Note: the PDK is modified. The flow below ran on IHP SG13G2 with a modified .lib file, in which the cells' delays, pin capacitances and power were randomly rescaled. The results are therefore not those of the original IHP SG13G2. The other PDK files (.lef, .gds, wire RC) are unchanged.

`src/rtl/fpga_cfg_pkg.sv`:
```
// Shared definitions for the FPGA configuration loader.
// State encoding and counter sizing used by the core.
package fpga_cfg_pkg;

  typedef logic [2:0] state_t;

  localparam state_t ST_IDLE = 3'd0;
  localparam state_t ST_CLB  = 3'd1;
  localparam state_t ST_CONN = 3'd2;
  localparam state_t ST_DONE = 3'd3;
  localparam state_t ST_ERR  = 3'd4;

  // Bit counter must hold 0 .. clb_len+conn_len inclusive.
  function automatic int cnt_w(
    input int clb_len,
    input int conn_len
  );
    return $clog2(clb_len + conn_len + 1);
  endfunction

endpackage

```
`src/rtl/fpga_cfg_serializer.sv`:
```
// Word-to-bit serializer: holds one config word and shifts it out
// LSB first, one bit per cycle, with a valid/ready word handshake.
module cfg_serializer #(
  parameter int WORD_W = 8
) (
  input  logic              clk,
  input  logic              rst,
  input  logic              en_i,
  input  logic              hold_i,
  input  logic              flush_i,
  input  logic              valid_i,
  input  logic [WORD_W-1:0] data_i,
  output logic              ready_o,
  output logic              bit_vld_o,
  output logic              bit_o
);

  localparam int NW = $clog2(WORD_W + 1);

  logic [NW-1:0]     cnt_q;
  logic [NW-1:0]     cnt_d;
  logic [WORD_W-1:0] sr_q;
  logic [WORD_W-1:0] sr_d;
  logic              take;

  assign bit_vld_o = (cnt_q != '0);
  assign bit_o     = sr_q[0];

  // Refill when empty or when the final bit leaves this cycle,
  // so consecutive words stream without a bubble.
  assign ready_o = en_i && !hold_i && (cnt_q <= NW'(1));
  assign take    = valid_i && ready_o;

  // Next word / shift / flush selection.
  always_comb begin
    cnt_d = cnt_q;
    sr_d  = sr_q;
    if (flush_i) begin
      cnt_d = '0;
      sr_d  = '0;
    end else if (take) begin
      cnt_d = NW'(WORD_W);
      sr_d  = data_i;
    end else if (bit_vld_o) begin
      cnt_d = cnt_q - NW'(1);
      sr_d  = sr_q >> 1;
    end
  end

  // Word register and remaining-bit count.
  always_ff @(posedge clk) begin
    if (rst) begin
      cnt_q <= '0;
      sr_q  <= '0;
    end else begin
      cnt_q <= cnt_d;
      sr_q  <= sr_d;
    end
  end

endmodule

```
`src/rtl/fpga_cfg_core.sv`:
```
// FPGA configuration core: loads the CLB and connection scan chains
// from a word stream, then enables the fabric and its I/O.
module fpga_cfg_core
  import fpga_cfg_pkg::*;
#(
  parameter int IO_W       = 10,
  parameter int WORD_W     = 8,
  parameter int CLB_LEN    = 512,
  parameter int CONN_LEN   = 4096,
  parameter int IO_REVERSE = 1
) (
  input  logic              clk,
  input  logic              rst,
  input  logic              cfg_start,
  input  logic              cfg_valid,
  output logic              cfg_ready,
  input  logic [WORD_W-1:0] cfg_data,
  input  logic              cfg_abort,
  output logic              cfg_busy,
  output logic              cfg_done,
  output logic              cfg_err,
  output logic              clb_scan_en,
  output logic              clb_scan_in,
  output logic              conn_scan_en,
  output logic              conn_scan_in,
  output logic              fab_run,
  input  logic [IO_W-1:0]   pad_in,
  output logic [IO_W-1:0]   fab_in,
  input  logic [IO_W-1:0]   fab_out,
  output logic [IO_W-1:0]   pad_out
);

  localparam int CW = cnt_w(CLB_LEN, CONN_LEN);

  localparam logic [CW-1:0] CLB_LAST = CW'(CLB_LEN - 1);
  localparam logic [CW-1:0] ALL_LAST = CW'(CLB_LEN + CONN_LEN - 1);

  state_t          st_q;
  state_t          st_d;
  logic [CW-1:0]   bcnt_q;
  logic [CW-1:0]   bcnt_d;
  logic [IO_W-1:0] pad_q;
  logic [IO_W-1:0] pad_map;

  logic loading;
  logic bit_vld;
  logic bit_val;
  logic last_bit;
  logic flush;
  logic hold;

  assign loading  = (st_q == ST_CLB) || (st_q == ST_CONN);
  assign last_bit = (st_q == ST_CONN) && bit_vld
                    && (bcnt_q == ALL_LAST);

  // No new word on the final bit or when the load is about to end.
  assign hold = last_bit || cfg_start || cfg_abort;

  cfg_serializer #(
    .WORD_W (WORD_W)
  ) u_ser (
    .clk       (clk),
    .rst       (rst),
    .en_i      (loading),
    .hold_i    (hold),
    .flush_i   (flush),
    .valid_i   (cfg_valid),
    .data_i    (cfg_data),
    .ready_o   (cfg_ready),
    .bit_vld_o (bit_vld),
    .bit_o     (bit_val)
  );

  // Load sequencing: chain routing, bit counting, abort/restart.
  always_comb begin
    st_d   = st_q;
    bcnt_d = bcnt_q;
    flush  = 1'b0;
    unique case (st_q)
      ST_IDLE, ST_DONE, ST_ERR: begin
        if (cfg_start) begin
          st_d   = ST_CLB;
          bcnt_d = '0;
          flush  = 1'b1;
        end
      end
      ST_CLB, ST_CONN: begin
        if (cfg_start || cfg_abort) begin
          st_d  = ST_ERR;
          flush = 1'b1;
        end else if (bit_vld) begin
          bcnt_d = bcnt_q + CW'(1);
          if (st_q == ST_CLB && bcnt_q == CLB_LAST) begin
            st_d = ST_CONN;
          end
          if (last_bit) begin
            st_d  = ST_DONE;
            flush = 1'b1;
          end
        end
      end
      default: begin
        st_d  = ST_IDLE;
        flush = 1'b1;
      end
    endcase
  end

  // State and bit counter registers.
  always_ff @(posedge clk) begin
    if (rst) begin
      st_q   <= ST_IDLE;
      bcnt_q <= '0;
    end else begin
      st_q   <= st_d;
      bcnt_q <= bcnt_d;
    end
  end

  assign cfg_busy = loading;
  assign cfg_done = (st_q == ST_DONE);
  assign cfg_err  = (st_q == ST_ERR);
  assign fab_run  = cfg_done;

  assign clb_scan_en  = (st_q == ST_CLB) && bit_vld;
  assign clb_scan_in  = clb_scan_en && bit_val;
  assign conn_scan_en = (st_q == ST_CONN) && bit_vld;
  assign conn_scan_in = conn_scan_en && bit_val;

  // Pad/fabric bit mapping in both directions.
  always_comb begin
    fab_in  = '0;
    pad_map = '0;
    for (int i = 0; i < IO_W; i++) begin
      if (IO_REVERSE != 0) begin
        fab_in[i]  = pad_in[IO_W-1-i];
        pad_map[i] = fab_out[IO_W-1-i];
      end else begin
        fab_in[i]  = pad_in[i];
        pad_map[i] = fab_out[i];
      end
    end
  end

  // Registered pad outputs, held at zero until the fabric runs.
  always_ff @(posedge clk) begin
    if (rst) begin
      pad_q <= '0;
    end else begin
      pad_q <= fab_run ? pad_map : '0;
    end
  end

  assign pad_out = fab_run ? pad_q : '0;

endmodule

```
`config.mk`:
```
export PLATFORM = ihp-sg13g2
export DESIGN_NAME = fpga_cfg_core
export DESIGN_NICKNAME = d
export VERILOG_FILES = /design/src/rtl/fpga_cfg_pkg.sv /design/src/rtl/fpga_cfg_serializer.sv /design/src/rtl/fpga_cfg_core.sv
export SDC_FILE = /design/constraint.sdc
export NUM_CORES = 1
export LEC_CHECK = 0
export CAP_MARGIN = 10
export CELL_PAD_IN_SITES_DETAIL_PLACEMENT = 1
export CELL_PAD_IN_SITES_GLOBAL_PLACEMENT = 1
export CORE_MARGIN = 22
export CORE_UTILIZATION = 44
export DETAILED_ROUTE_END_ITERATION = 7
export DONT_BUFFER_PORTS = 1
export LIB_FILES = /design/modified/sg13g2_stdcell_typ_1p20V_25C.lib
export PLACE_DENSITY = 0.76
export RECOVER_POWER = 50
export SYNTH_ARGS = -nofsm -noshare
export SYNTH_HDL_FRONTEND = slang
export SYNTH_SLANG_ARGS = --single-unit
export TNS_END_PERCENT = 50
```
`constraint.sdc`:
```
create_clock -name clk -period 1 [get_ports clk]
set_input_delay 0.05 -clock clk [delete_from_list [all_inputs] [get_ports clk]]
set_output_delay 0.05 -clock clk [all_outputs]
set_load 0.02 [all_outputs]
```
`ihp-sg13g2_excerpts/config.mk`:
```
# Excerpt of ihp-sg13g2/config.mk
# The design's config.mk overrides what is set with ?=.
export DONT_USE_CELLS += \
sg13g2_lgcp_1 \
sg13g2_sighold \
sg13g2_slgcp_1 \
sg13g2_dfrbp_2
export IO_PLACER_V ?= Metal2
export IO_PLACER_H ?= Metal3
export MIN_ROUTING_LAYER    ?= Metal2
export MAX_ROUTING_LAYER    ?= Metal5
```
`ihp-sg13g2_excerpts/tech.lef`:
```
# Excerpt of ihp-sg13g2/lef/sg13g2_tech.lef
LAYER Metal1
  TYPE ROUTING ;
  DIRECTION HORIZONTAL ;
  PITCH 0.42 ;
  WIDTH 0.16 ;
END Metal1
LAYER Metal2
  TYPE ROUTING ;
  DIRECTION VERTICAL ;
  PITCH 0.48 ;
  WIDTH 0.20 ;
END Metal2
LAYER Metal3
  TYPE ROUTING ;
  DIRECTION HORIZONTAL ;
  PITCH 0.42 ;
  WIDTH 0.20 ;
END Metal3
LAYER Metal4
  TYPE ROUTING ;
  DIRECTION VERTICAL ;
  PITCH 0.48 ;
  WIDTH 0.20 ;
END Metal4
LAYER Metal5
  TYPE ROUTING ;
  DIRECTION HORIZONTAL ;
  PITCH 0.42 ;
  WIDTH 0.20 ;
END Metal5
# Excerpt of ihp-sg13g2/lef/sg13g2_stdcell.lef
SITE CoreSite
  CLASS CORE ;
  SIZE 0.48 BY 3.78 ;
END CoreSite
```
`ihp-sg13g2_excerpts/setRC.tcl`:
```
# Excerpt of ihp-sg13g2/setRC.tcl
# Resistance in kohm and capacitance in pF, per um of wire. Final timing uses extracted values instead.
set_layer_rc -layer Metal2 -resistance 2.53519E-03 -capacitance 1.69121E-04
set_layer_rc -layer Metal3 -resistance 1.54329E-03 -capacitance 1.82832E-04
set_layer_rc -layer Metal4 -resistance 6.31424E-04 -capacitance 1.66454E-04
set_layer_rc -layer Metal5 -resistance 6.84051E-04 -capacitance 8.57431E-05
set_wire_rc -signal -resistance 2.07259E-03 -capacitance 1.73072E-04
set_wire_rc -clock -resistance 2.48603E-03 -capacitance 1.44812E-04
```
`ihp-sg13g2_excerpts/modified/cells.lib`:
```
/* modified .lib: these are not the original PDK's values */
/* Excerpt of the modified library that the flow read. It holds, for a selection of cell families,
   the type with the most total area after synthesis (run 1). Some cells of the worst setup path
   after layout (run 1) are included. Some of that path's arcs have their delay table, with only the
   index points near the path's slews and loads. Further tables are examples, with their first few
   index points only. Other cells, attributes and tables are omitted. */
/* /design/modified/sg13g2_stdcell_typ_1p20V_25C.lib (modified) */
library (sg13g2_stdcell_typ_1p20V_25C) {
  delay_model : table_lookup;
  capacitive_load_unit (1,pf);
  leakage_power_unit : "1pW";
  time_unit : "1ns";
  voltage_unit : "1V";
  nom_voltage : 1.2;
  power_lut_template (POWER_7x7ds1) {
    variable_1 : input_transition_time;
    variable_2 : total_output_net_capacitance;
  }
  lu_table_template (TIMING_DELAY_7x7ds1) {
    variable_1 : input_net_transition;
    variable_2 : total_output_net_capacitance;
  }
  power_lut_template (passive_POWER_7x1ds1) {
    variable_1 : input_transition_time;
  }
  cell (sg13g2_a21oi_1) {
    area : 9.072;
    cell_leakage_power : 69.831;
    pin (Y) {
      direction : "output";
      function : "!((A1*A2)+B1)";
      timing () {
        related_pin : "A2";
        timing_sense : negative_unate;
        timing_type : combinational;
        cell_rise (TIMING_DELAY_7x7ds1) {
          index_1 ("0.0186, 0.0966");
          index_2 ("0.001, 0.0234");
          values ( \
            "0.0428575, 0.145432", \
            "0.0648371, 0.171317" \
          );
        }
      }
      internal_power () {
        related_pin : "B1";
        rise_power (POWER_7x7ds1) {
          index_1 ("0.0186, 0.0966, 0.174");
          index_2 ("0.001, 0.0234, 0.039");
          values ( \
            "0.00196225, 0.00235377, 0.00231765", \
            "0.00191024, 0.00213601, 0.00217803", \
            "0.00204499, 0.00206903, 0.00212109" \
          );
        }
      }
    }
    pin (A1) {
      direction : "input";
      capacitance : 0.00310434;
      rise_capacitance : 0.0030755;
      fall_capacitance : 0.00313318;
    }
    pin (A2) {
      direction : "input";
      capacitance : 0.00314097;
      rise_capacitance : 0.00318869;
      fall_capacitance : 0.00309325;
    }
    pin (B1) {
      direction : "input";
      capacitance : 0.00296464;
      rise_capacitance : 0.00303726;
      fall_capacitance : 0.00289202;
    }
  }
  cell (sg13g2_and2_1) {
    area : 9.072;
    cell_leakage_power : 81.1899;
    pin (X) {
      direction : "output";
      function : "(A*B)";
      timing () {
        related_pin : "A";
        timing_sense : positive_unate;
        timing_type : combinational;
        cell_rise (TIMING_DELAY_7x7ds1) {
          index_1 ("0.0186, 0.0966");
          index_2 ("0.001, 0.0234, 0.039");
          values ( \
            "0.0576788, 0.117521, 0.155543", \
            "0.0856839, 0.146373, 0.184329" \
          );
        }
      }
      internal_power () {
        related_pin : "B";
        rise_power (POWER_7x7ds1) {
          index_1 ("0.0186, 0.0966, 0.174");
          index_2 ("0.001, 0.0234");
          values ( \
            "0.00921768, 0.00969244", \
            "0.00892687, 0.00935186", \
            "0.0088739, 0.00922816" \
          );
        }
      }
    }
    pin (A) {
      direction : "input";
      capacitance : 0.00256799;
      rise_capacitance : 0.00256981;
      fall_capacitance : 0.00256615;
    }
    pin (B) {
      direction : "input";
      capacitance : 0.00256148;
      rise_capacitance : 0.00261539;
      fall_capacitance : 0.00250757;
    }
  }
  cell (sg13g2_buf_1) {
    area : 7.2576;
    cell_leakage_power : 40.8173;
    pin (X) {
      direction : "output";
      function : "A";
    }
    pin (A) {
      direction : "input";
      capacitance : 0.00208232;
      rise_capacitance : 0.00210931;
      fall_capacitance : 0.00205533;
    }
  }
  cell (sg13g2_buf_2) {
    area : 9.072;
    pin (X) {
      direction : "output";
      function : "A";
      timing () {
        related_pin : "A";
        timing_sense : positive_unate;
        timing_type : combinational;
        cell_rise (TIMING_DELAY_7x7ds1) {
          index_1 ("0.0966, 0.174");
          index_2 ("0.001, 0.0468");
          values ( \
            "0.067326, 0.118601", \
            "0.0847678, 0.137109" \
          );
        }
      }
    }
    pin (A) {
      direction : "input";
      capacitance : 0.00240972;
      rise_capacitance : 0.00244996;
      fall_capacitance : 0.00236948;
    }
  }
  cell (sg13g2_dfrbpq_1) {
    area : 48.9888;
    cell_leakage_power : 234.837;
    pin (Q) {
      direction : "output";
      function : "IQ";
      timing () {
        related_pin : "CLK";
        timing_sense : non_unate;
        timing_type : rising_edge;
        cell_rise (TIMING_DELAY_7x7ds1) {
          index_1 ("0.0186, 0.0966, 0.174");
          index_2 ("0.0234, 0.039");
          values ( \
            "0.188323, 0.225141", \
            "0.220747, 0.257664", \
            "0.242462, 0.27937" \
          );
        }
      }
    }
    pin (CLK) {
      direction : "input";
      capacitance : 0.00271429;
      rise_capacitance : 0.00290996;
      fall_capacitance : 0.002486;
      internal_power () {
        rise_power (passive_POWER_7x1ds1) {
          index_1 ("0.0186, 0.0966, 0.174");
          values ( \
            "0.00950025, 0.00916803, 0.00919073" \
          );
        }
      }
    }
    pin (D) {
      direction : "input";
      capacitance : 0.00139123;
      rise_capacitance : 0.00138134;
      fall_capacitance : 0.00140113;
    }
    pin (RESET_B) {
      direction : "input";
      capacitance : 0.00498493;
      rise_capacitance : 0.00499466;
      fall_capacitance : 0.00497681;
    }
    ff (IQ,IQN) {
      clear : "RESET_B'";
      clocked_on : "CLK";
      next_state : "D";
    }
  }
  cell (sg13g2_inv_1) {
    area : 5.4432;
    cell_leakage_power : 45.3623;
    pin (Y) {
      direction : "output";
      function : "!(A)";
      timing () {
        related_pin : "A";
        timing_sense : negative_unate;
        timing_type : combinational;
        cell_rise (TIMING_DELAY_7x7ds1) {
          index_1 ("0.0186, 0.0966, 0.174");
          index_2 ("0.001, 0.0234, 0.039");
          values ( \
            "0.0201534, 0.083199, 0.125574", \
            "0.0390367, 0.124831, 0.168895", \
            "0.0484701, 0.157809, 0.207012" \
          );
        }
      }
    }
    pin (A) {
      direction : "input";
      capacitance : 0.00266673;
      rise_capacitance : 0.00271486;
      fall_capacitance : 0.00261861;
    }
  }
  cell (sg13g2_nand2_1) {
    area : 7.2576;
    cell_leakage_power : 27.6235;
    pin (Y) {
      direction : "output";
      function : "!(A*B)";
      timing () {
        related_pin : "B";
        timing_sense : negative_unate;
        timing_type : combinational;
        cell_fall (TIMING_DELAY_7x7ds1) {
          index_1 ("0.0186, 0.0966");
          index_2 ("0.001, 0.0234, 0.039");
          values ( \
            "0.0312042, 0.114076, 0.170755", \
            "0.053128, 0.146903, 0.20428" \
          );
        }
      }
    }
    pin (A) {
      direction : "input";
      capacitance : 0.00291479;
      rise_capacitance : 0.00295692;
      fall_capacitance : 0.00287266;
    }
    pin (B) {
      direction : "input";
      capacitance : 0.0030079;
      rise_capacitance : 0.00312699;
      fall_capacitance : 0.0028888;
    }
  }
  cell (sg13g2_nor2_1) {
    area : 7.2576;
    cell_leakage_power : 62.1926;
    pin (Y) {
      direction : "output";
      function : "!(A+B)";
      timing () {
        related_pin : "B";
        timing_sense : negative_unate;
        timing_type : combinational;
        cell_fall (TIMING_DELAY_7x7ds1) {
          index_1 ("0.0186, 0.0966, 0.174");
          index_2 ("0.001, 0.0234, 0.039");
          values ( \
            "0.0179897, 0.0604673, 0.088733", \
            "0.0354211, 0.0982204, 0.128897", \
            "0.0447258, 0.126409, 0.162514" \
          );
        }
      }
    }
    pin (A) {
      direction : "input";
      capacitance : 0.00340556;
      rise_capacitance : 0.00337364;
      fall_capacitance : 0.00343748;
    }
    pin (B) {
      direction : "input";
      capacitance : 0.00326935;
      rise_capacitance : 0.0033519;
      fall_capacitance : 0.00318678;
    }
  }
  cell (sg13g2_o21ai_1) {
    area : 9.072;
    cell_leakage_power : 43.0576;
    pin (Y) {
      direction : "output";
      function : "!((A1+A2)*B1)";
      timing () {
        related_pin : "A1";
        timing_sense : negative_unate;
        timing_type : combinational;
        cell_rise (TIMING_DELAY_7x7ds1) {
          index_1 ("0.0186, 0.0966");
          index_2 ("0.001, 0.0234, 0.039");
          values ( \
            "0.043447, 0.145358, 0.21514", \
            "0.0619764, 0.166421, 0.236387" \
          );
        }
      }
    }
    pin (A1) {
      direction : "input";
      capacitance : 0.00424815;
      rise_capacitance : 0.00436487;
      fall_capacitance : 0.00413144;
    }
    pin (A2) {
      direction : "input";
      capacitance : 0.00420916;
      rise_capacitance : 0.0044447;
      fall_capacitance : 0.00397361;
    }
    pin (B1) {
      direction : "input";
      capacitance : 0.00404413;
      rise_capacitance : 0.00415752;
      fall_capacitance : 0.00393075;
    }
  }
  cell (sg13g2_or3_1) {
    area : 12.7008;
    cell_leakage_power : 68.2769;
    pin (X) {
      direction : "output";
      function : "(A+B+C)";
    }
    pin (A) {
      direction : "input";
      capacitance : 0.00249046;
      rise_capacitance : 0.00250062;
      fall_capacitance : 0.00248031;
    }
    pin (B) {
      direction : "input";
      capacitance : 0.00242652;
      rise_capacitance : 0.0024618;
      fall_capacitance : 0.00239124;
    }
    pin (C) {
      direction : "input";
      capacitance : 0.00230696;
      rise_capacitance : 0.00239941;
      fall_capacitance : 0.00221451;
    }
  }
  cell (sg13g2_or4_2) {
    area : 16.3296;
    pin (X) {
      direction : "output";
      function : "(A+B+C+D)";
      timing () {
        related_pin : "D";
        timing_sense : positive_unate;
        timing_type : combinational;
        cell_fall (TIMING_DELAY_7x7ds1) {
          index_1 ("0.0186, 0.0966");
          index_2 ("0.001, 0.0468, 0.078");
          values ( \
            "0.155061, 0.242528, 0.280192", \
            "0.176548, 0.263804, 0.301482" \
          );
        }
      }
    }
    pin (A) {
      direction : "input";
      capacitance : 0.0024652;
      rise_capacitance : 0.00247546;
      fall_capacitance : 0.00245494;
    }
    pin (B) {
      direction : "input";
      capacitance : 0.00239532;
      rise_capacitance : 0.00242615;
      fall_capacitance : 0.0023645;
    }
    pin (C) {
      direction : "input";
      capacitance : 0.00236496;
      rise_capacitance : 0.00241173;
      fall_capacitance : 0.00231819;
    }
    pin (D) {
      direction : "input";
      capacitance : 0.00228294;
      rise_capacitance : 0.00238386;
      fall_capacitance : 0.00218202;
    }
  }
  cell (sg13g2_tiehi) {
    area : 7.2576;
    cell_leakage_power : 20.3231;
    pin (L_HI) {
      direction : "output";
      function : "1";
    }
  }
  cell (sg13g2_xnor2_1) {
    area : 14.5152;
    cell_leakage_power : 105.174;
    pin (Y) {
      direction : "output";
      function : "!(A^B)";
      timing () {
        related_pin : "A";
        timing_sense : non_unate;
        timing_type : combinational;
        cell_rise (TIMING_DELAY_7x7ds1) {
          index_1 ("0.0186, 0.0966");
          index_2 ("0.001, 0.0234");
          values ( \
            "0.0478686, 0.164045", \
            "0.0721053, 0.192353" \
          );
        }
      }
    }
    pin (A) {
      direction : "input";
      capacitance : 0.00663371;
      rise_capacitance : 0.00667288;
      fall_capacitance : 0.00659455;
    }
    pin (B) {
      direction : "input";
      capacitance : 0.00600421;
      rise_capacitance : 0.00602934;
      fall_capacitance : 0.00597907;
    }
  }
}
```
Results with the modified .lib:
# Cells and area after synthesis (run 1), for the excerpt's cell types
# cell n total_area_um2
set synth_cell_usage {}
lappend synth_cell_usage {dfrbpq_1 38 1861.6}
lappend synth_cell_usage {and2_1 25 226.8}
lappend synth_cell_usage {a21oi_1 19 172.4}
lappend synth_cell_usage {or3_1 13 165.1}
lappend synth_cell_usage {o21ai_1 14 127.0}
lappend synth_cell_usage {nor2_1 17 123.4}
lappend synth_cell_usage {buf_1 14 101.6}
lappend synth_cell_usage {nand2_1 13 94.3}
lappend synth_cell_usage {inv_1 7 38.1}
lappend synth_cell_usage {buf_2 2 18.1}
lappend synth_cell_usage {or4_2 1 16.3}
lappend synth_cell_usage {xnor2_1 1 14.5}
lappend synth_cell_usage {tiehi 1 7.3}
lappend synth_cell_usage {{types not in the excerpt (21)} 78 954.3}
lappend synth_cell_usage {total 243 3920.9}

# Slew, load and delay along the final worst setup path (run 1)
# Loads are pin plus wire capacitance. Wire resistance can move a delay away from a plain table lookup.
dict set report layout_path_start {
  path_kind {reg2reg}
  launch_clk_at_ns 0.1488
}
# cell pins edges wire_delay_in_ns input_transition_ns fanout load_cap_pF arc_delay_ns
set layout_path_arcs {}
lappend layout_path_arcs {dfrbpq_1 {CLK to Q} {rise to rise} 0.0000 0.0280 5 0.0282 0.2032}
lappend layout_path_arcs {buf_2 {A to X} {rise to rise} 0.0003 0.1023 7 0.0348 0.1061}
lappend layout_path_arcs {nand2_1 {B to Y} {rise to fall} 0.0006 0.0584 1 0.0048 0.0573}
lappend layout_path_arcs {a21oi_1 {A2 to Y} {fall to rise} 0.0000 0.0372 1 0.0040 0.0620}
lappend layout_path_arcs {nor2_1 {B to Y} {rise to fall} 0.0000 0.0581 1 0.0037 0.0331}
lappend layout_path_arcs {or4_2 {D to X} {fall to fall} 0.0000 0.0278 4 0.0264 0.2059}
lappend layout_path_arcs {buf_8 {A to X} {fall to fall} 0.0004 0.0753 5 0.0399 0.0747}
lappend layout_path_arcs {nor3_1 {A to Y} {fall to rise} 0.0001 0.0224 1 0.0054 0.0962}
dict set report layout_path_end {
  arrival_ns 0.9892
  t_required_ns 1.0345
  path_slack_ns 0.0453
}

Results with the modified .lib:
==> results of run 1 <==
layer usage:
layer / wire (µm) / up-vias
Metal5: 0 / -
Metal4: 135 / 0
Metal3: 3200 / 36
Metal2: 5520 / 887
Metal1: - / 1029
layout make-up:
cell class | count | area share
multi-input cells | 173 | 0.367
tie cells | 38 | 0.0555
clock inverters | 2 | 0.00219
flip-flops and latches | 38 | 0.377
repair buffers | 75 | 0.165
inverters | 7 | 0.00767
clock buffers | 9 | 0.0263
path summary, 6_finish.rpt:
path / startpoint / to / slack (ns)
max: st_q[1]$_SDFFE_PP0P_ / u_ser.sr_q[6]$_SDFFE_PP0P_ / 0.05
min: cfg_data[4] / u_ser.sr_q[4]$_SDFFE_PP0P_ / 0.03
max reg2reg: st_q[1]$_SDFFE_PP0P_ / u_ser.sr_q[6]$_SDFFE_PP0P_ / 0.05
min reg2reg: bcnt_q[7]$_SDFFE_PP0P_ / bcnt_q[7]$_SDFFE_PP0P_ / 0.25
cells by family after synthesis:
kind of cell | share of synthesized area
flip-flops | 0.475
AO/OA/AOI/OAI | 0.124
other | 0.00185
XOR/XNOR | 0.00740
buffers and inverters | 0.0722
AND/OR/NAND/NOR | 0.320
worst max-delay path: cells and delay by family, from the launching register on:
family	cells	cell delay [ns]
DFF	1	0.20
buffers and inverters	2	0.18
and+or+nand+nor	4	0.40
AOI/OAI and AO/OA	1	0.06
where the power goes:
| part | internal, mW | switching (mW) | total (mW) |
|---|---|---|---|
| clock | 0.311 | 0.352 | 0.664 |
| sequential | 1.78 | 0.00991 | 1.79 |
| combinational | 0.112 | 0.117 | 0.229 |
sequential cells by signal, summed over array words and instances, names as in the netlist:
| register | flops |
|---|---|
| bcnt_q | 13 |
| u_ser.cnt_q | 4 |
| st_q | 3 |
| pad_q | 10 |
| u_ser.sr_q | 8 |
layout by cell type, fill, tap and decap left out, types with 2 or more instances in the layout:
| cell type | instances |
|---|---|
| a21oi_1 | 19 |
| a21oi_2 | 3 |
| a221oi_1 | 9 |
| and2_1 | 20 |
| and2_2 | 5 |
| buf_1 | 37 |
| buf_2 | 15 |
| buf_4 | 12 |
| buf_8 | 2 |
| dfrbpq_1 | 32 |
| dfrbpq_2 | 6 |
| dlygate4sd3_1 | 17 |
| inv_1 | 9 |
| nand2_1 | 13 |
| nand3_1 | 7 |
| nand4_1 | 3 |
| nor2_1 | 15 |
| nor2_2 | 4 |
| nor2b_1 | 7 |
| nor2b_2 | 2 |
| nor3_1 | 8 |
| nor3_2 | 8 |
| nor4_1 | 3 |
| nor4_2 | 4 |
| o21ai_1 | 14 |
| or2_1 | 4 |
| or3_1 | 13 |
| or3_2 | 2 |
| tiehi | 38 |
per-stage QoR:
stage	total power, mW	setup slack, ns	setup TNS (ns)
3_3_place_gp	1.95	-0.0165	-0.0469
3_5_place_dp	1.96	-0.0795	-0.540
6_report	2.68	0.0453	0
5_1_grt	2.78	-0.0234	-0.125
2_1_floorplan	1.95	-0.0166	-0.0829
4_1_cts	2.66	-0.00122	-0.00411
what timing repair did:
item | CTS | global route
hold buffers | 14 | 3
setup buffers | 1 | 10
endpoints found under the hold margin | 17 | 2
gates resized for setup | 8 | 27
endpoints found under the setup margin | 24 | 32
pin swaps | 1 | 10
==> impl_results.md, run 1 <==
* Status: complete, no violations
* Max-fanout violation count at 0
* CP max-delay cell: or4_2
* Vias per std cell at 5.71
* Worst slew pin tran at between 0.15 and 0.2 ns
* Hold path cells at 2
* First-pass GRT wire length at around 13000 µm
* Crit path capture type: flop
* VDD IR max at about 4.9 mV
* Placement Cell Area at ~0.0043 mm²
* Metal4 usage in global routing at 0.00121
* Longest Clk Path Bufs at 2
* Relative slew slack at 0.927
* Final setup vio count at 0
* DR iter-0 viols at slightly below 100
* CP Cell Sequence: buf_2, nand2_1, a21oi_1, nor2_1, or4_2, buf_8, nor3_1
* Final cell count without fillers at about 340
* Setup crit start kind: flop
* Leakage power figure at ~83 nW
* GP Congestion at between 0.5 and 0.6
* Gr usage total at 0.0617
* Max Slew Vio Count at 0
* Post-synthesis cell count at between 200 and 250
* Fin nets at roughly 380
* Most frequent cell after synthesis: dfrbpq_1
* MaxCap Viol Count at 0
* Die area at approximately 0.019 mm²
* DP Cell Count at 303
* DRT Wirelength at about 8900 µm
* Critical Path RT at between 1 and 1.5 ns
* Cts bufs inserted at 9
* Reg area at ~0.0019 mm²
* Mean post-synth cell area at between 15 and 20 µm²
* DR WL/cell at roughly 26 µm
* PwrDens at 540 mW/mm²
* GR Layer Usage Metal3 at 0.0813
* Grt ovf at 0
* Finished Core Util at 0.582
* Core area at approximately 0.0085 mm²
* Fmax achieved at between 1000 and 1500 MHz
* Area leader, netlist: dfrbpq_1
* Design Area, Final at approximately 0.005 mm²
* Sequential-to-total area share from yosys stat at 0.475
* RSZ-0062 raised after global routing: true
* Layout overhead on the synthesized area at 26.7%
* Yosys reg bits at 38
* CTS H-tree depth at 3
* Yosys top cell area share at 0.475
* CP max FO at 7
* Largest net degree at the start of global routing at 10
* Fillers at between 500 and 600
* Critical path type: flop to flop
* Main synth FF type: dfrbpq_1
* Clock slew at reported path FFs at roughly 0.030 ns
* Final hold vios at 0
* Most frequent cells after synthesis: 38 x dfrbpq_1, 25 x and2_1, 19 x a21oi_1, 17 x nor2_1
* Row cnt at 24
* Drt pass-1 iters at 4
* Total number of vias at slightly below 2000
* Drt drc at 0
* Main area contributors after synthesis: dfrbpq_1 47%, and2_1 5.8%, a21oi_1 4.4%, or3_1 4.2%, a221oi_1 3.3%
* Initial antenna violation count at 0
* Warnings, synthesis at 1
* N_diodes at 0
* Antenna Nets Post-Route at 0
* Largest stage delay on the critical path at between 0.2 and 0.25 ns
* Min Tclk post-route at approximately 0.95 ns
* Number of global-route vias before repair at 1963
* Die H at 138 µm
* Period utilization at 0.955
* Clock Sinks at 38
* Crit path DAT at a little under 1 ns
* Synth unique cells at 34
* Dpl hpwl at between 6000 and 7000 µm
* Proportion of layout cells with a drive suffix above 1 at 0.199
* TAP cells at 0
* Post-Synthesis Cell Area at a little under 0.004 mm²
* Die W at 138 µm
* Gr busiest metal: Metal2
* Hold Crit Class: primary input to flop
* IO Pins at slightly above 60
* Skew final at about 0.0063 ns
* Final Hold Slack at between 0.02 and 0.03 ns
* Initial Util at 0.459
* Clock Latency Late Sink at roughly 0.15 ns
* Footprint of the multi-input gates at roughly 0.0018 mm²
* Clock root cell: buf_4
* Metal2 Use GR at 0.177
* Port Buffers at 0
* CTS tree: built
* Worst R2R Path Depth at 7
(Power assumes the default switching activity.)
==> run 2: changes to the inputs <==
Settings changed: CORE_UTILIZATION 44 to 52, PLACE_DENSITY 0.76 to 0.84.
Clock period 1 ns to 1.1 ns, I/O delays scaled along.
Results with the modified .lib:
==> run 2 against run 1 <==
Routed wire length fell by 3.8%. Sequential power is 9% lower. Sequential share of layout area grew 2.3 points. Critical endpoint is now bcnt_q[11]$_SDFFE_PP0P_. Highest routed layer unchanged.
==> impl_results.md, run 2 (synthesized netlist as in run 1, its figures left out) <==
* IO Pins at 62 (unchanged)
* Drt pass-1 iters at 4 (unchanged)
* Clock Latency Late Sink at 0.16 ns (about the same)
* Final Hold Slack at 0.0145 ns (-0.0128 ns)
* DR WL Metal4 at 217 µm (+61%)
* Die W at 131 µm (-5.5%)
* Vias per std cell at 5.88 (+3.0%)
* Min Tclk post-route at 1.04 ns (+0.0836 ns)
* Most common cell after layout, fill and taps aside: tiehi
* Clock slew at reported path FFs at 0.03 ns (about the same)
* Critical Path RT at 1.15 ns (+0.12 ns)
* Startpoint of the worst hold path: rst
* Hold path cells at 2 (unchanged)
* RR Endpoint: bcnt_q[11]$_SDFFE_PP0P_
* Gr usage total at 0.0688 (+0.00716)
* Proportion of layout cells with a drive suffix above 1 at 0.141 (-0.0578)
* Power share of the combinational group at 0.074 (-0.011)
* Clock root cell: buf_4
* Internal reg-to-reg setup slack at 0.06 ns (+0.02 ns)
* DR WL/cell at 26.7 µm (+3.1%)
* Placement Cell Area at 0.00421 mm² (-2.5%)
* Int Pwr at 1.98 mW (-10%)
* Top reg by flops: bcnt_q
* Die area at 0.0171 mm² (-11%)
* NetSw at 0.435 mW (-9.2%)
* DRT Wirelength at 8520 µm (-3.8%)
* Grt ovf at 0 (unchanged)
* N_diodes at 0 (unchanged)
* MaxCap Viol Count at 0 (unchanged)
* Total number of vias at 1875 (-3.9%)
* Final setup vio count at 0 (unchanged)
* Slack of the critical path at 0.0617 ns (+0.0164 ns)
* Die H at 131 µm (-5.5%)
* Layout overhead on the synthesized area at 18.9%
* Crit path capture type: flop
* Max Slew Vio Count at 0 (unchanged)
* Drt drc at 0 (unchanged)
* Port Buffers at 0 (unchanged)
* Commonest cells after routing, fill and taps aside: 38 x tiehi, 36 x dfrbpq_1, 29 x buf_1, 25 x and2_1, 19 x a21oi_1
* Crit path DAT at 1.09 ns (+0.10 ns)
* Design Area, Final at 0.00466 mm² (-6.2%)
* DP Cell Count at 290 (-4.3%)
* Initial antenna violation count at 0 (unchanged)
* Relative slew slack at 0.919 (-0.00808)
* Largest regs: bcnt_q (13), pad_q (10), u_ser.sr_q (8)
* DP Worst Slack at 0.0764 ns (+0.156 ns)
* Fin nets at 352 (-6.1%)
* Final cell count without fillers at 319 (-6.7%)
* Cts bufs inserted at 9 (unchanged)
* VDD IR max at 5.88 mV (+21%)
* Hold Crit Class: primary input to flop
* Reg2Reg Launch Point: u_ser.cnt_q[1]$_SDFFE_PP0P_
* PwrDens at 518 mW/mm² (-4.1%)
* Fmax achieved at 963 MHz (-8.1%)
* TAP cells at 0 (unchanged)
* CTS H-tree depth at 3 (unchanged)
* WL Metal3 at 3130 µm (-2.3%)
* Number of global-route vias before repair at 1923 (-2.0%)
* Clock Sinks at 38 (unchanged)
* Dpl hpwl at 6000 µm (-1.5%)
* CP max FO at 6 (-1)
* Worst hold path endpoint: st_q[1]$_SDFFE_PP0P_
* Antenna Nets Post-Route at 0 (unchanged)
* Period utilization at 0.944 (-0.0108)
* CTS tree: built
* DR iter-0 viols at 102 (+4.1%)
* Reg power frac at 0.674 (+0.007)
* Core area at 0.00719 mm² (-16%)
* Footprint of the multi-input gates at 0.00180 mm² (-1.4%)
* Fillers at 466 (-17%)
* Largest net degree at the start of global routing at 10 (unchanged)
* Final hold vios at 0 (unchanged)
* First-pass GRT wire length at 13000 µm (-1.3%)
* Skew final at 0.00537 ns (-0.000935 ns)
* Max-fanout violation count at 0 (unchanged)
* Pwr Total at 2.42 mW (-10%)
* Leakage power figure at 59.1 nW (-29%)
* Worst slew pin tran at 0.203 ns (+0.0203 ns)
* Initial Util at 0.546 (+0.0863)
* Clk pwr share at 0.252 (+0.005)
* Sw frac at 0.180 (+0.00173)
* Reg area at 0.00187 mm² (-0.39%)
* Setup crit start kind: flop
* Max reg flops at 13 (unchanged)
* Critical path type: flop to flop
* Max Used Layer: Metal4
* Row cnt at 22 (-8.3%)
* Longest Clk Path Bufs at 2 (unchanged)
* Status: complete, no violations
* Routed length on Metal2 at 5170 µm (-6.3%)
* GP Congestion at 0.513 (-1.0%)
* Worst R2R Path Depth at 9 (+2)
run 2: cell types whose count changed in the layout (fill, tap and decap cells not counted), moves of 3 or more:
cell and delta:
and2_1 +5, and2_2 -5, buf_1 -8, buf_2 -8
buf_4 -3, dfrbpq_1 +4, dfrbpq_2 -4
run 2: critical path, cell delays in order (launching register included):
cell	delay, ns
dfrbpq_2	0.16
nor4_2	0.14
buf_2	0.09
nor3_1	0.04
a221oi_1	0.17
buf_1	0.08
buf_2	0.07
buf_2	0.07
or3_1	0.07
a21oi_1	0.05
run 2: repair_timing:
item,in CTS,in global routing
pin swaps,0,2
gates resized for setup,3,9
endpoints found under the setup margin,8,22
setup buffers,0,3
endpoints found under the hold margin,16,1
hold buffers,14,1
run 2: stage by stage:
step | setup TNS (ns) | util
6_report | 0 | 0.649
4_1_cts | 0 | 0.639
3_3_place_gp | 0 | 0.587
2_1_floorplan | 0 | -
3_5_place_dp | 0 | 0.587
5_1_grt | -0.131 | 0.649
run 2: power groups by stage:
stage	Combinational, mW	Clock, mW	Sequential [mW]
3_3_place_gp	0.129	0	1.64
4_1_cts	0.163	0.618	1.63
3_5_place_dp	0.131	0	1.64
2_1_floorplan	0.134	0	1.63
5_1_grt	0.194	0.674	1.63
6_report	0.178	0.609	1.63
run 2: cell type report:
| class | count | share of cell area |
|---|---|---|
| inverter | 7 | 0.00856 |
| tie | 38 | 0.0591 |
| sequential | 38 | 0.400 |
| clock inverter | 2 | 0.00233 |
| timing repair buffer | 52 | 0.116 |
| clock buffer | 9 | 0.0280 |
| multi-input combinational | 173 | 0.386 |
run 2: how the worst max path moves through the flow:
stage                                start                 endpoint  slack, ns  cells after the start
5_1_grt        u_ser.cnt_q[1]$_SDFFE_PP0P_   bcnt_q[5]$_SDFFE_PP0P_      -0.03                      9
2_1_floorplan         st_q[0]$_SDFFE_PP0P_   bcnt_q[4]$_SDFFE_PP0P_      0.009                      8
4_1_cts               st_q[0]$_SDFFE_PP0P_                cfg_ready       0.04                      4
3_5_place_dp          st_q[0]$_SDFFE_PP0P_  bcnt_q[11]$_SDFFE_PP0P_       0.08                      7
3_3_place_gp          st_q[0]$_SDFFE_PP0P_     st_q[0]$_SDFFE_PP0P_       0.08                      6
6_report       u_ser.cnt_q[1]$_SDFFE_PP0P_  bcnt_q[11]$_SDFFE_PP0P_       0.06                      9
run 2: routing by layer:
layer | GRT usage | vias up
Metal5 | 0 | -
Metal2 | 0.203 | 858
Metal1 | - | 982
Metal4 | 0.000809 | 0
Metal3 | 0.0869 | 35
==> run 3: changes to the inputs <==
Settings changed: CTS_BUF_LIST set to sg13g2_buf_16.
Results with the modified .lib:
==> run 3 against run 2 <==
Cell area rose by 0.12%. Sequential power barely moved. Utilization is 0.076 points higher.
==> impl_results.md, run 3 (synthesized netlist as in run 1, its figures left out) <==
* Status: complete, no violations
* Proportion of layout cells with a drive suffix above 1 at 0.125 (-0.0157)
* Drt pass-1 iters at 4 (unchanged)
* Clock Sinks at 38 (unchanged)
* Leakage power figure at 59.7 nW (+1.0%)
* Worst slew pin tran at 0.202 ns (-0.000681 ns)
* WL Metal3 at 2860 µm (-8.7%)
* Dpl hpwl at 6000 µm (unchanged)
* Setup crit start kind: flop
* Cts bufs inserted at 9 (unchanged)
* Grt ovf at 0 (unchanged)
* CP max FO at 8 (+2)
* Core area at 0.00719 mm² (unchanged)
* DR iter-0 viols at 73 (-28%)
* Drt drc at 0 (unchanged)
* DRT Wirelength at 7770 µm (-8.8%)
* CTS H-tree depth at 3 (unchanged)
* PwrDens at 711 mW/mm² (+37%)
* Fillers at 471 (+1.1%)
* Clock Latency Late Sink at 0.11 ns (-0.05 ns)
* Fmax achieved at 979 MHz (+1.6%)
* Reg area at 0.00186 mm² (about the same)
* Worst R2R Path Depth at 9 (unchanged)
* Hold Crit Class: primary input to flop
* N_diodes at 0 (unchanged)
* First-pass GRT wire length at 12000 µm (-7.5%)
* Final hold vios at 0 (unchanged)
* Hold path cells at 1 (-1)
* Fin nets at 336 (-4.5%)
* Worst hold path endpoint: pad_q[5]$_SDFF_PP0_
* Row cnt at 22 (unchanged)
* Relative slew slack at 0.919 (about the same)
* CP Buf/Inv Count at 4 (unchanged)
* Gr usage total at 0.0638 (-0.00501)
* Skew final at 0.00126 ns (-0.00411 ns)
* Final Hold Slack at 0.0200 ns (+0.00551 ns)
* Clock slew at reported path FFs at 0.01 ns (-0.02 ns)
* Startpoint of the worst hold path: fab_out[4]
* Largest stage delay on the critical path at 0.15 ns (-0.02 ns)
* Die H at 131 µm (unchanged)
* Number of global-route vias before repair at 1838 (-4.4%)
* CP Cell Sequence: nor4_2, buf_2, nor3_1, a221oi_1, buf_1, buf_2, buf_1, o21ai_1, a21oi_1
* CP max-delay cell: dfrbpq_1
* Commonest cells after routing, fill and taps aside: 38 x tiehi, 37 x dfrbpq_1, 27 x buf_1, 25 x and2_1, 19 x a21oi_1
* Routed length on Metal2 at 4750 µm (-8.0%)
* GP Congestion at 0.513 (unchanged)
* Antenna Nets Post-Route at 0 (unchanged)
* Internal reg-to-reg setup slack at 0.08 ns (+0.02 ns)
* Period utilization at 0.929 (-0.0152)
* Reg2Reg Launch Point: u_ser.cnt_q[0]$_SDFFE_PP0P_
* Total number of vias at 1787 (-4.7%)
* Largest net degree at the start of global routing at 10 (unchanged)
* Crit path capture type: flop
* Top reg by flops: bcnt_q
* MaxCap Viol Count at 0 (unchanged)
* Initial antenna violation count at 0 (unchanged)
* Max Slew Vio Count at 0 (unchanged)
* Initial Util at 0.546 (unchanged)
* Largest regs: bcnt_q (13), pad_q (10), u_ser.sr_q (8)
* Min Tclk post-route at 1.02 ns (-0.0168 ns)
* Critical Path RT at 1.10 ns (-0.05 ns)
* Crit path DAT at 1.03 ns (-0.06 ns)
* Clock root cell: buf_16
* RR Endpoint: bcnt_q[5]$_SDFFE_PP0P_
* VDD IR max at 6.51 mV (+11%)
* Longest Clk Path Bufs at 2 (unchanged)
* Most common cell after layout, fill and taps aside: tiehi
* DR WL/cell at 25.6 µm (-4.0%)
* DR WL Metal4 at 154 µm (-29%)
* RSZ-0062 raised after global routing: true
* Vias per std cell at 5.90 (+0.34%)
* TAP cells at 0 (unchanged)
* Layout overhead on the synthesized area at 19.1%
* CTS tree: built
* IO Pins at 62 (unchanged)
* Critical path type: flop to flop
* Final setup vio count at 0 (unchanged)
* Design Area, Final at 0.00467 mm² (+0.12%)
* Footprint of the multi-input gates at 0.00177 mm² (-1.4%)
* Max reg flops at 13 (unchanged)
* Port Buffers at 0 (unchanged)
* Die W at 131 µm (unchanged)
* Placement Cell Area at 0.00421 mm² (unchanged)
* CP delay by family, top: buffers and inverters
* Max-fanout violation count at 0 (unchanged)
* Die area at 0.0171 mm² (unchanged)
-- run 3: what timing repair did --
item                       in CTS  in global routing
setup endpoints to repair       7                 12
pin swaps                       0                  1
hold endpoints to repair        2                  0
setup buffers                   0                  1
hold buffers                    1                  0
resized for setup               1                  6
-- run 3: report_power, final --
part	internal, mW	switching [mW]
Sequential	1.63	0.00952
Clock	1.10	0.444
Combinational	0.0503	0.0910
-- run 3: worst max path at each step --
| stage | end | startpoint | cells after the start | slack (ns) |
|---|---|---|---|---|
| global placement | st_q[0]$_SDFFE_PP0P_ | st_q[0]$_SDFFE_PP0P_ | 6 | 0.08 |
| global route | bcnt_q[5]$_SDFFE_PP0P_ | u_ser.cnt_q[0]$_SDFFE_PP0P_ | 9 | -0.03 |
| detailed placement | bcnt_q[11]$_SDFFE_PP0P_ | st_q[0]$_SDFFE_PP0P_ | 7 | 0.08 |
| finish | bcnt_q[5]$_SDFFE_PP0P_ | u_ser.cnt_q[0]$_SDFFE_PP0P_ | 9 | 0.08 |
| CTS | pad_out[0] | st_q[0]$_SDFFE_PP0P_ | 5 | 0.03 |
| floorplan | bcnt_q[4]$_SDFFE_PP0P_ | st_q[0]$_SDFFE_PP0P_ | 8 | 0.009 |
-- run 3: layout make-up --
type                       instances  share of cell area
sequential                        38               0.399
multi-input combinational        173               0.380
clock buffer                       9              0.0874
timing repair buffer              36              0.0641
tie                               38              0.0591
inverter                           7             0.00816
clock inverter                     2             0.00233
-- run 3: routing by layer --
layer | vias to the layer above | global-route usage | part of all wire
Metal1 | 950 | - | -
Metal2 | 796 | 0.185 | 0.61
Metal3 | 41 | 0.0827 | 0.37
Metal4 | 0 | 0.000809 | 0.020
Metal5 | - | 0 | 0
-- run 3: per-stage QoR --
step	utilization	TNS [ns]	total power, mW	std cells	setup WS [ns]
2_1_floorplan	-	0	1.77	280	0.00887
3_3_place_gp	0.587	0	1.77	290	0.0816
3_5_place_dp	0.587	0	1.77	290	0.0764
4_1_cts	0.648	0	3.33	302	0.0270
5_1_grt	0.650	-0.0413	3.40	303	-0.0339
6_report	0.650	0	3.32	303	0.0785
